## config.mk

```make
export PLATFORM = ihp-sg13g2
export DESIGN_NAME = dram_arbiter
export DESIGN_NICKNAME = d
export VERILOG_FILES = /design/src/rtl/dram_arbiter.sv
export SDC_FILE = /design/constraint.sdc
export NUM_CORES = 1
export LEC_CHECK = 0
export CORE_AREA = 18 18 111 114
export CTS_CLUSTER_SIZE = 8
export DETAILED_ROUTE_END_ITERATION = 16
export DIE_AREA = 0 0 129 132
export DONT_BUFFER_PORTS = 1
export PLACE_DENSITY_LB_ADDON = 0.1
export RECOVER_POWER = 25
export SETUP_SLACK_MARGIN = 0.05
export SLEW_MARGIN = 20
export SYNTH_ARGS = -nofsm -noshare
export SYNTH_HDL_FRONTEND = slang
export SYNTH_SLANG_ARGS = --single-unit
export TNS_END_PERCENT = 10
```

## constraint.sdc

```tcl
create_clock -name clk -period 1.4 [get_ports clk]
set_clock_uncertainty 0.15 [all_clocks]
set_input_delay 0.21 -clock clk [delete_from_list [all_inputs] [get_ports clk]]
set_output_delay 0.21 -clock clk [all_outputs]
set_load 0.02 [all_outputs]
```

## src/rtl/dram_arbiter.sv

```systemverilog
// Data-RAM arbiter: CPU (P0) fixed priority, DMA/debug (P1/P2) round-robin with starvation hold.
// Optional performance counters are built when DRAM_ARB_PERF_EN is defined.
module dram_arbiter #(
    parameter int DWIDTH     = 12,
    parameter int STARVE_MAX = 8
) (
    input  logic              clk,
    input  logic              rst_n,
    input  logic              cpu_req,
    input  logic              cpu_we,
    input  logic [DWIDTH-1:0] cpu_adr,
    input  logic [31:0]       cpu_wdata,
    output logic              cpu_hold,
    input  logic              dma_req,
    input  logic              dma_we,
    input  logic [DWIDTH-1:0] dma_adr,
    input  logic [31:0]       dma_wdata,
    output logic              dma_gnt,
    input  logic              dbg_req,
    input  logic              dbg_we,
    input  logic [DWIDTH-1:0] dbg_adr,
    input  logic [31:0]       dbg_wdata,
    output logic              dbg_gnt,
    output logic              ram_en,
    output logic              ram_we,
    output logic [DWIDTH-1:0] ram_adr,
    output logic [31:0]       ram_wdata,
    input  logic [31:0]       ram_rdata,
    output logic [31:0]       rdata,
    output logic [2:0]        rvalid,
    output logic [15:0]       perf_gnt1,
    output logic [15:0]       perf_conf
);

    typedef enum logic {ARB, HOLD} state_t;

    localparam logic [7:0] STARVE_LAST = 8'(STARVE_MAX - 1);

    state_t     state, state_nxt;
    logic       rr_ptr, rr_nxt;         // 0: P1 preferred, 1: P2 preferred
    logic [7:0] starve_cnt, starve_nxt;
    logic       cpu_gnt;
    logic       pend;
    logic       pick_dbg;

    assign pend     = dma_req | dbg_req;
    assign pick_dbg = dbg_req & (rr_ptr | ~dma_req);

    always_ff @(posedge clk or negedge rst_n) begin
        if (!rst_n) begin
            state      <= ARB;
            rr_ptr     <= 1'b0;
            starve_cnt <= 8'd0;
        end else begin
            state      <= state_nxt;
            rr_ptr     <= rr_nxt;
            starve_cnt <= starve_nxt;
        end
    end

    always_comb begin
        state_nxt  = state;
        rr_nxt     = rr_ptr;
        starve_nxt = starve_cnt;
        cpu_gnt    = 1'b0;
        dma_gnt    = 1'b0;
        dbg_gnt    = 1'b0;
        cpu_hold   = 1'b0;
        case (state)
            ARB: begin
                if (cpu_req) begin
                    cpu_gnt = 1'b1;
                    if (pend) begin
                        // P1/P2 lost to the CPU: count, and force a hold at the limit
                        if (starve_cnt == STARVE_LAST) state_nxt = HOLD;
                        else                           starve_nxt = starve_cnt + 8'd1;
                    end else begin
                        starve_nxt = 8'd0;
                    end
                end else begin
                    dma_gnt    = pend & ~pick_dbg;
                    dbg_gnt    = pick_dbg;
                    starve_nxt = 8'd0;
                end
            end
            HOLD: begin
                cpu_hold   = 1'b1;
                dma_gnt    = pend & ~pick_dbg;
                dbg_gnt    = pick_dbg;
                starve_nxt = 8'd0;
                state_nxt  = ARB;
            end
            default: state_nxt = ARB;
        endcase
        // point at the loser so the same requester never wins twice while the other waits
        if (dma_gnt) rr_nxt = 1'b1;
        if (dbg_gnt) rr_nxt = 1'b0;
    end

    always_comb begin
        ram_we    = 1'b0;
        ram_adr   = '0;
        ram_wdata = '0;
        if (cpu_gnt) begin
            ram_we    = cpu_we;
            ram_adr   = cpu_adr;
            ram_wdata = cpu_wdata;
        end else if (dma_gnt) begin
            ram_we    = dma_we;
            ram_adr   = dma_adr;
            ram_wdata = dma_wdata;
        end else if (dbg_gnt) begin
            ram_we    = dbg_we;
            ram_adr   = dbg_adr;
            ram_wdata = dbg_wdata;
        end
    end

    assign ram_en = cpu_gnt | dma_gnt | dbg_gnt;
    assign rdata  = ram_rdata;

    always_ff @(posedge clk or negedge rst_n) begin
        if (!rst_n) rvalid <= 3'b000;
        else        rvalid <= {dbg_gnt & ~dbg_we, dma_gnt & ~dma_we, cpu_gnt & ~cpu_we};
    end

`ifdef DRAM_ARB_PERF_EN
    logic conflict;
    assign conflict = (cpu_req & dma_req) | (cpu_req & dbg_req) | (dma_req & dbg_req);

    always_ff @(posedge clk or negedge rst_n) begin
        if (!rst_n) begin
            perf_gnt1 <= 16'd0;
            perf_conf <= 16'd0;
        end else begin
            if (dma_gnt && perf_gnt1 != 16'hFFFF)  perf_gnt1 <= perf_gnt1 + 16'd1;
            if (conflict && perf_conf != 16'hFFFF) perf_conf <= perf_conf + 16'd1;
        end
    end
`else
    assign perf_gnt1 = 16'd0;
    assign perf_conf = 16'd0;
`endif

endmodule

```

==> results of run 1 <==
==> power groups by stage <==
stage / clock network (mW) / registers (mW) / logic, mW
after floorplan: 0 / 0.528 / 0.397
final: 0.157 / 0.525 / 0.516
after CTS: 0.160 / 0.523 / 0.503
after detailed placement: 0 / 0.530 / 0.458
after global routing: 0.169 / 0.525 / 0.553
after global placement: 0 / 0.530 / 0.458
==> cells in the mapped netlist (all sizes together) <==
cell type	n
nand2	51
nor4	1
buf	101
inv	3
nor2b	3
o21ai	3
mux2	1
a21oi	8
xnor2	1
tielo	1
nand4	92
nand3	49
nor3	3
dfrbpq	13
and3	1
nor2	5
and2	1
nand2b	3
or3	4
==> layer usage <==
layer	vias up	part of all wire, %	GRT usage [%]	wire length (µm)
Metal5	-	0	0	0
Metal3	90	47	15.0	5950
Metal1	1204	-	-	-
Metal4	0	3.7	0.135	472
Metal2	1149	49	22.4	6180
==> state kept, by name, summed over array words and instances, names as in the netlist <==
| register | flops |
|---|---|
| rr_ptr | 1 |
| rvalid | 3 |
| state | 1 |
| starve_cnt | 8 |
==> final timing paths <==
kind | cells after the start | slack [ps] | endpoint
min in group asynchronous | 2 | 530 | starve_cnt[3]$_DFFE_PN0P_
worst max register to register | 5 | 310 | rvalid[1]$_DFF_PN0_
worst min register to register | 2 | 180 | starve_cnt[2]$_DFFE_PN0P_
max in group asynchronous | 2 | 430 | rvalid[0]$_DFF_PN0_
worst min-delay path | 2 | -3 | rvalid[2]$_DFF_PN0_
worst max-delay path | 7 | 20 | ram_wdata[10]
==> per-stage QoR <==
step | hold WS (ps) | instances
2_1_floorplan | 113 | 375
3_3_place_gp | 115 | 346
3_5_place_dp | 116 | 346
4_1_cts | 5.02 | 359
5_1_grt | 9.43 | 362
6_report | -2.97 | 362
==> worst max-delay path, stage by stage, from the launching register on <==
cell and delay [ps]:
dfrbpq_2 200, nand2b_2 140, buf_8 110, buf_16 80, buf_8 70, nand4_1 40
nand3_1 100, buf_4 110
==> timing repair <==
action / CTS / global route
endpoints found under the setup margin: 45 / 46
gates resized for setup: 38 / 6
hold buffers: 4 / 0
setup buffers: 5 / 1
hold endpoints to repair: 16 / 0
pin swaps: 38 / 11
==> area by class of cell <==
type / instances / area (µm²) / area share [%]
Clock buffer: 3 / 43.5 / 1.01
Clock inverter: 1 / 5.44 / 0.127
Timing Repair Buffer: 84 / 1180 / 27.4
Tie cell: 32 / 232 / 5.40
Inverter: 3 / 16.3 / 0.380
Sequential cell: 13 / 640 / 14.9
Multi-Input combinational cell: 226 / 2180 / 50.8
==> cell families (layout without fill, tap and decap cells) <==
| family | Yosys count | after routing | share of synthesized area (%) |
|---|---|---|---|
| xor+xnor | 1 | 1 | 0.387 |
| other cells | 1 | 32 | 0.193 |
| compound gates | 11 | 11 | 2.66 |
| flops | 13 | 13 | 17.0 |
| simple gates | 213 | 213 | 54.2 |
| mux | 1 | 1 | 0.484 |
| buf+inv | 104 | 91 | 25.1 |
==> impl_metrics.env, run 1 <==
export IMPL_outcome="complete, but fails checks"
export IMPL_violations="negative hold slack"
export IMPL_fin_crit_sh_pct=98.4
export IMPL_antenna_cells=0
export IMPL_pwr_share_clk_pct=13.1
export IMPL_rsz0062_at_grt="yes"
export IMPL_fin_nets=535
export IMPL_timing_rr_start="state$_DFF_PN0_"
export IMPL_start_kind="flip-flop"
export IMPL_syn_to_final_growth_pct=14.6
export IMPL_clockRootBuffer="buf_4"
export IMPL_grt_pass1_vias=2348
export IMPL_cts_tree="built"
export IMPL_yosys_warnings=1
export IMPL_hpwlAfterDp_um=10600
export IMPL_clkTransAtPathRegs_ps=50
export IMPL_layout_commonest_cell="nand4_1"
export IMPL_p_total_mw=1.20
export IMPL_placed_cell_area_um2=3920
export IMPL_fin_crit_ps=1380
export IMPL_clock_fmax_ghz=0.726
export IMPL_startpoint="state$_DFF_PN0_"
export IMPL_pwr_share_seq_pct=43.8
export IMPL_final_util_pct=49.1
export IMPL_cellLeakagePower_nw=300
export IMPL_antenna_found_initial=0
export IMPL_setup_violations=0
export IMPL_globalRouteTotalUtil_pct=9.20
export IMPL_ios=288
export IMPL_p_sw_uw=379
export IMPL_maxCapViolations=0
export IMPL_hold_viol=1
export IMPL_globalRoute_totalOverflow=0
export IMPL_synth_area_leaders="nand4_1 27%, dfrbpq_1 17%, buf_1 14%, nand3_1 12%, nand2_1 9.9%"
export IMPL_tns_ps=0
export IMPL_tightest_slew_ps=280
export IMPL_hold_class="in -> reg"
export IMPL_ys_seq_elements=13
export IMPL_dieArea_um2=17000
export IMPL_cp_end_kind="output pin"
export IMPL_num_rows=25
export IMPL_die_w_um=129
export IMPL_tap_cells=0
export IMPL_required_ps=1040
export IMPL_fillers=556
export IMPL_swShare_pct=31.7
export IMPL_hold_ws_ps=-2.97
export IMPL_yosys_area_top_type="nand4_1"
export IMPL_numCtsBuffers=3
export IMPL_ys_seq_area_share_pct=17.0
export IMPL_syn_avg_cell_area_um2=10.9
export IMPL_drtIter0Drc=175
export IMPL_synth_top_area_share_pct=26.7
export IMPL_max_slew_margin_rel_pct=88.8
export IMPL_drv_fanout=0
export IMPL_grt_max_degree=50
export IMPL_synth_cells=344
export IMPL_p_int_uw=818
export IMPL_initial_utilization_pct=42.9
export IMPL_crit_fanout=8
export IMPL_synth_cell_type_count=24
export IMPL_drc_errors=0
export IMPL_cp_data_arrival_time_ps=1020
export IMPL_chipHeight_um=132
export IMPL_globalplace_congestion=0.600
export IMPL_drive_gt1_share_pct=21.3
export IMPL_ant_nets=0
export IMPL_path_class="reg -> out"
export IMPL_core_area_um2=8750
export IMPL_grt_pass1_wl_um=17500
export IMPL_clk_latency_ps=170
export IMPL_firstDrtPassIters=4
export IMPL_holdCritStartpoint="dbg_req"
export IMPL_final_cell_mix="92 x nand4_1, 50 x nand2_1, 49 x nand3_1"
export IMPL_routedWlPerCell_um=34.8
export IMPL_dp_worst_setup_slack_ps=4.56
export IMPL_clock_path_buffers=2
export IMPL_fin_area_um2=4300
export IMPL_io_buffers=0
export IMPL_viasPerCell=6.75
export IMPL_via_count=2443
export IMPL_cts_num_sinks=13
export IMPL_combPwrFrac_pct=43.1
export IMPL_layout_setup_ws_ps=22.2
export IMPL_syn_area_um2=3750
export IMPL_peakVddDrop_uv=3220
export IMPL_power_density_nw_per_um2=279
export IMPL_maxSlewViolCount=0
export IMPL_drt_total_wl_um=12600
export IMPL_htree_levels=1
Note: power is estimated with default switching activity, not from simulation.
==> run 2: changes to the inputs <==
- CORE_AREA: 18 18 111 114 -> 24 24 117 120
- DIE_AREA: 0 0 129 132 -> 0 0 141 144
- clock period: 1.4 -> 1.42 ns (I/O delays scaled with it)
==> run 2 against run 1 <==
Net effect: the run now ends clean; first-iteration DRC count up 17%; critical path depth shrank 1; die area up 19%; largest cell class unchanged.
==> impl_metrics.env, run 2 (synthesis gave the netlist of run 1 again) <==
export IMPL_start_kind="flip-flop"
export IMPL_via_count=2521
export IMPL_clkTransAtPathRegs_ps=50
export IMPL_drive_gt1_share_pct=23.5
export IMPL_routedWlPerCell_um=39.4
export IMPL_viasPerCell=6.67
export IMPL_cellLeakagePower_nw=267
export IMPL_power_density_nw_per_um2=273
export IMPL_antenna_cells=0
export IMPL_grt_pass1_vias=2503
export IMPL_required_ps=1060
export IMPL_cts_num_sinks=13
export IMPL_num_rows=24
export IMPL_fin_crit_sh_pct=99.8
export IMPL_layout_setup_ws_ps=2.84
export IMPL_tap_cells=0
export IMPL_clockRootBuffer="buf_4"
export IMPL_grt_pass1_wl_um=20900
export IMPL_layout_commonest_cell="nand4_1"
export IMPL_clk_latency_ps=180
export IMPL_hold_class="in -> reg"
export IMPL_maxCapViolations=0
export IMPL_tightest_slew_ps=295
export IMPL_ios=288
export IMPL_dieArea_um2=20300
export IMPL_drt_total_wl_um=14900
export IMPL_max_slew_margin_rel_pct=88.2
export IMPL_numCtsBuffers=3
export IMPL_setup_violations=0
export IMPL_globalRoute_totalOverflow=0
export IMPL_cp_end_kind="output pin"
export IMPL_maxSlewViolCount=0
export IMPL_final_cell_mix="92 x nand4_1, 51 x nand2_1, 49 x nand3_1"
export IMPL_fin_nets=551
export IMPL_initial_utilization_pct=44.6
export IMPL_rsz0062_at_grt="yes"
export IMPL_peakVddDrop_uv=4300
export IMPL_syn_to_final_growth_pct=20.9
export IMPL_drtIter0Drc=204
export IMPL_dp_worst_setup_slack_ps=31.0
export IMPL_largest_register_ff_count=8
export IMPL_firstDrtPassIters=4
export IMPL_die_w_um=141
export IMPL_cts_tree="built"
export IMPL_fin_crit_ps=1420
export IMPL_antenna_found_initial=0
export IMPL_hold_viol=0
export IMPL_outcome="complete, no violations"
export IMPL_core_area_um2=8400
export IMPL_r2r_slack_ps=280
export IMPL_crit_fanout=4
export IMPL_final_util_pct=54.0
export IMPL_htree_levels=1
export IMPL_clock_fmax_ghz=0.706
export IMPL_clock_path_buffers=2
export IMPL_cp_data_arrival_time_ps=1050
export IMPL_grt_max_degree=50
export IMPL_io_buffers=0
export IMPL_path_class="reg -> out"
export IMPL_fillers=529
export IMPL_hpwlAfterDp_um=12600
export IMPL_drv_fanout=0
export IMPL_globalRouteTotalUtil_pct=9.41
export IMPL_globalplace_congestion=0.672
export IMPL_drc_errors=0
export IMPL_reg_largest_list="starve_cnt: 8 flops, rvalid: 3 flops"
export IMPL_largest_register="starve_cnt"
export IMPL_ant_nets=0
export IMPL_chipHeight_um=144
-- run 2: what timing repair did --
item | CTS | global route
hold endpoints to repair | 16 | 0
hold buffers | 4 | 0
setup endpoints to repair | 46 | 46
resized for setup | 46 | 13
setup buffers | 7 | 0
pin swaps | 46 | 51
-- run 2: report_power, final --
part           internal [mW]  total, mW  switching (mW)
combinational          0.253      0.561           0.308
sequential             0.507      0.516         0.00872
clock                 0.0801      0.159          0.0787
total                  0.841       1.24           0.396
-- run 2: through the flow --
stage / hold WS, ps / cells / total power [mW] / instance area (µm²) / TNS [ps]
global route: 31.2 / 378 / 1.29 / 4540 / -1020
detailed placement: 122 / 362 / 0.993 / 4020 / 0
floorplan: 116 / 375 / 0.911 / 3980 / 0
CTS: 30.3 / 376 / 1.21 / 4430 / 0
global placement: 122 / 361 / 0.991 / 4010 / 0
finish: 17.7 / 378 / 1.24 / 4540 / 0
-- run 2: cell type report --
cell class | count | area, µm² | share of cell area, %
flip-flops and latches | 13 | 640 | 14.1
repair buffers | 100 | 1420 | 31.4
tie cells | 32 | 232 | 5.12
clock inverters | 1 | 5.44 | 0.120
inverters | 3 | 16.3 | 0.360
multi-input cells | 226 | 2180 | 48.0
clock buffers | 3 | 43.5 | 0.960
-- run 2: routing by layer --
metal	wire length, µm	global-route usage [%]	vias to the layer above
Metal1	-	-	1238
Metal2	7160	21.9	1189
Metal3	7340	15.9	90
Metal4	362	0.398	4
Metal5	12	0	-
-- run 2: critical path: stages, from the launching register on --
cell and delay, ps:
dfrbpq_2 200, nand2b_1 110, buf_8 100, buf_8 80, buf_2 80, nand4_1 60
nand3_1 260
-- run 2: final timing paths --
kind | depth (start not counted) | startpoint | endpoint
min in group asynchronous | 2 | rst_n | starve_cnt[3]$_DFFE_PN0P_
hold / removal | 2 | dbg_req | rvalid[2]$_DFF_PN0_
max in group asynchronous | 2 | rst_n | rvalid[2]$_DFF_PN0_
hold reg to reg | 2 | starve_cnt[2]$_DFFE_PN0P_ | starve_cnt[2]$_DFFE_PN0P_
setup reg to reg | 6 | state$_DFF_PN0_ | rvalid[1]$_DFF_PN0_
setup / recovery | 6 | state$_DFF_PN0_ | ram_wdata[27]
==> run 3: changes to the inputs <==
- CTS_BUF_LIST: not set -> sg13g2_buf_8
==> run 3 against run 2 <==
Net effect: register-to-register slack about the same; setup slack better by 53 ps; count of clock-buffer cells in the layout unchanged; core utilization down 0.91 points; largest power group unchanged.
==> impl_metrics.env, run 3 (synthesis gave the netlist of run 1 again) <==
export IMPL_via_count=2534
export IMPL_setup_violations=0
export IMPL_placed_cell_area_um2=4020
export IMPL_globalRoute_totalOverflow=0
export IMPL_clockRootBuffer="buf_8"
export IMPL_drt_total_wl_um=15000
export IMPL_chipHeight_um=144
export IMPL_cts_num_sinks=13
export IMPL_cp_end_kind="output pin"
export IMPL_globalplace_congestion=0.672
export IMPL_io_buffers=0
export IMPL_fin_area_um2=4460
export IMPL_crit_top_cell="buf_8"
export IMPL_antenna_cells=0
export IMPL_maxCapViolations=0
export IMPL_routedWlPerCell_um=40.4
export IMPL_clock_path_buffers=2
export IMPL_tap_cells=0
export IMPL_placed_cells=362
export IMPL_final_cell_mix="92 x nand4_1, 51 x nand2_1, 49 x nand3_1"
export IMPL_grt_pass1_wl_um=20600
export IMPL_hpwlAfterDp_um=12600
export IMPL_drtIter0Drc=213
export IMPL_outcome="complete, no violations"
export IMPL_cts_tree="built"
export IMPL_htree_levels=1
export IMPL_numCtsBuffers=3
export IMPL_crit_fanout=7
export IMPL_slowest_stage="dfrbpq_2"
export IMPL_antenna_found_initial=0
export IMPL_dieArea_um2=20300
export IMPL_clkTransAtPathRegs_ps=30
export IMPL_grt_pass1_vias=2500
export IMPL_core_area_um2=8400
export IMPL_largest_register_ff_count=8
export IMPL_cp_data_arrival_time_ps=1000
export IMPL_finalNonFillerCells=372
export IMPL_power_density_nw_per_um2=294
export IMPL_layout_commonest_cell="nand4_1"
export IMPL_drive_gt1_share_pct=23.1
export IMPL_grt_max_degree=50
export IMPL_reg_largest_list="starve_cnt: 8 flops, rvalid: 3 flops"
export IMPL_max_slew_margin_rel_pct=88.6
export IMPL_slowest_delay_ps=190
export IMPL_metal4_usage_pct=0.398
export IMPL_rsz0062_at_grt="yes"
export IMPL_start_kind="flip-flop"
export IMPL_tightest_slew_ps=287
export IMPL_dp_worst_setup_slack_ps=31.0
export IMPL_hold_viol=0
export IMPL_drc_errors=0
export IMPL_ant_nets=0
export IMPL_required_ps=1060
export IMPL_viasPerCell=6.81
export IMPL_die_w_um=141
export IMPL_hold_class="in -> async"
export IMPL_ios=288
export IMPL_fillers=538
export IMPL_layout_setup_ws_ps=55.7
export IMPL_grt_util_metal2_pct=21.7
export IMPL_syn_to_final_growth_pct=18.9
export IMPL_metal3_usage_pct=15.8
export IMPL_peakVddDrop_uv=6060
export IMPL_cellLeakagePower_nw=270
export IMPL_tns_ps=0
export IMPL_globalRouteTotalUtil_pct=9.34
export IMPL_fin_crit_ps=1360
export IMPL_clock_fmax_ghz=0.733
export IMPL_firstDrtPassIters=4
export IMPL_drv_fanout=0
export IMPL_initial_utilization_pct=44.6
export IMPL_clk_latency_ps=130
export IMPL_fin_crit_sh_pct=96.1
export IMPL_largest_register="starve_cnt"
export IMPL_fin_nets=545
export IMPL_num_rows=24
export IMPL_maxSlewViolCount=0
export IMPL_path_class="reg -> out"
export IMPL_busiest_layer="Metal2"
export IMPL_final_util_pct=53.1
export IMPL_crit_chain="nand2b_1 -> buf_8 -> buf_8 -> buf_16 -> buf_8 -> nand4_1 -> nand3_1 -> buf_4"
[run 3: changes by cell type in the layout (fill, tap and decap cells not counted)]
cell / change
dlygate4sd3_1: -1
buf_2: -2
buf_16: -1
buf_4: -2
buf_1: -2
buf_8: +2
[run 3: routing by layer]
layer,wire (µm),up-vias
Metal1,-,1228
Metal2,7160,1205
Metal3,7420,97
Metal4,421,4
Metal5,23,-
[run 3: cell type report]
class | count | area [µm²] | share of cell area, %
clock inverter | 1 | 5.44 | 0.122
sequential | 13 | 640 | 14.4
inverter | 3 | 16.3 | 0.366
clock buffer | 3 | 70.8 | 1.59
tie | 32 | 232 | 5.21
multi-input combinational | 226 | 2180 | 48.8
timing repair buffer | 94 | 1320 | 29.6
[run 3: power breakdown]
part | switching, mW | internal, mW | total (mW)
combinational | 0.303 | 0.242 | 0.545
sequential | 0.00915 | 0.510 | 0.519
clock | 0.0901 | 0.158 | 0.248
total | 0.402 | 0.910 | 1.31
[run 3: final timing paths]
kind                                                 from  cells after the start  slack (ps)                   endpoint
max in group asynchronous                           rst_n                      0        1070            state$_DFF_PN0_
worst min register to register  starve_cnt[2]$_DFFE_PN0P_                      2         160  starve_cnt[2]$_DFFE_PN0P_
min in group clk                                  dbg_req                      2          70        rvalid[2]$_DFF_PN0_
worst max register to register            state$_DFF_PN0_                      6         270        rvalid[1]$_DFF_PN0_
worst min-delay path                                rst_n                      0          30  starve_cnt[5]$_DFFE_PN0P_
worst max-delay path                      state$_DFF_PN0_                      8          60              ram_wdata[26]
[run 3: stage by stage]
step | power (mW) | hold WS [ps]
floorplan | 0.911 | 116
CTS | 1.27 | 31.5
finish | 1.31 | 28.9
global placement | 0.991 | 122
detailed placement | 0.993 | 122
global route | 1.37 | 24.5
[run 3: critical path: cells and delay by family, from the launching register on]
family | cells | cell delay [ps]
AND/OR/NAND/NOR | 3 | 290
buffers and inverters | 5 | 400
flip-flops | 1 | 190
[run 3: what timing repair did]
| action | CTS | global route |
|---|---|---|
| hold buffers | 3 | 0 |
| pin swaps | 8 | 26 |
| gates cloned | 0 | 0 |
| endpoints found under the setup margin | 42 | 45 |
| gates resized for setup | 21 | 32 |
| setup buffers | 4 | 0 |
| hold endpoints to repair | 3 | 0 |
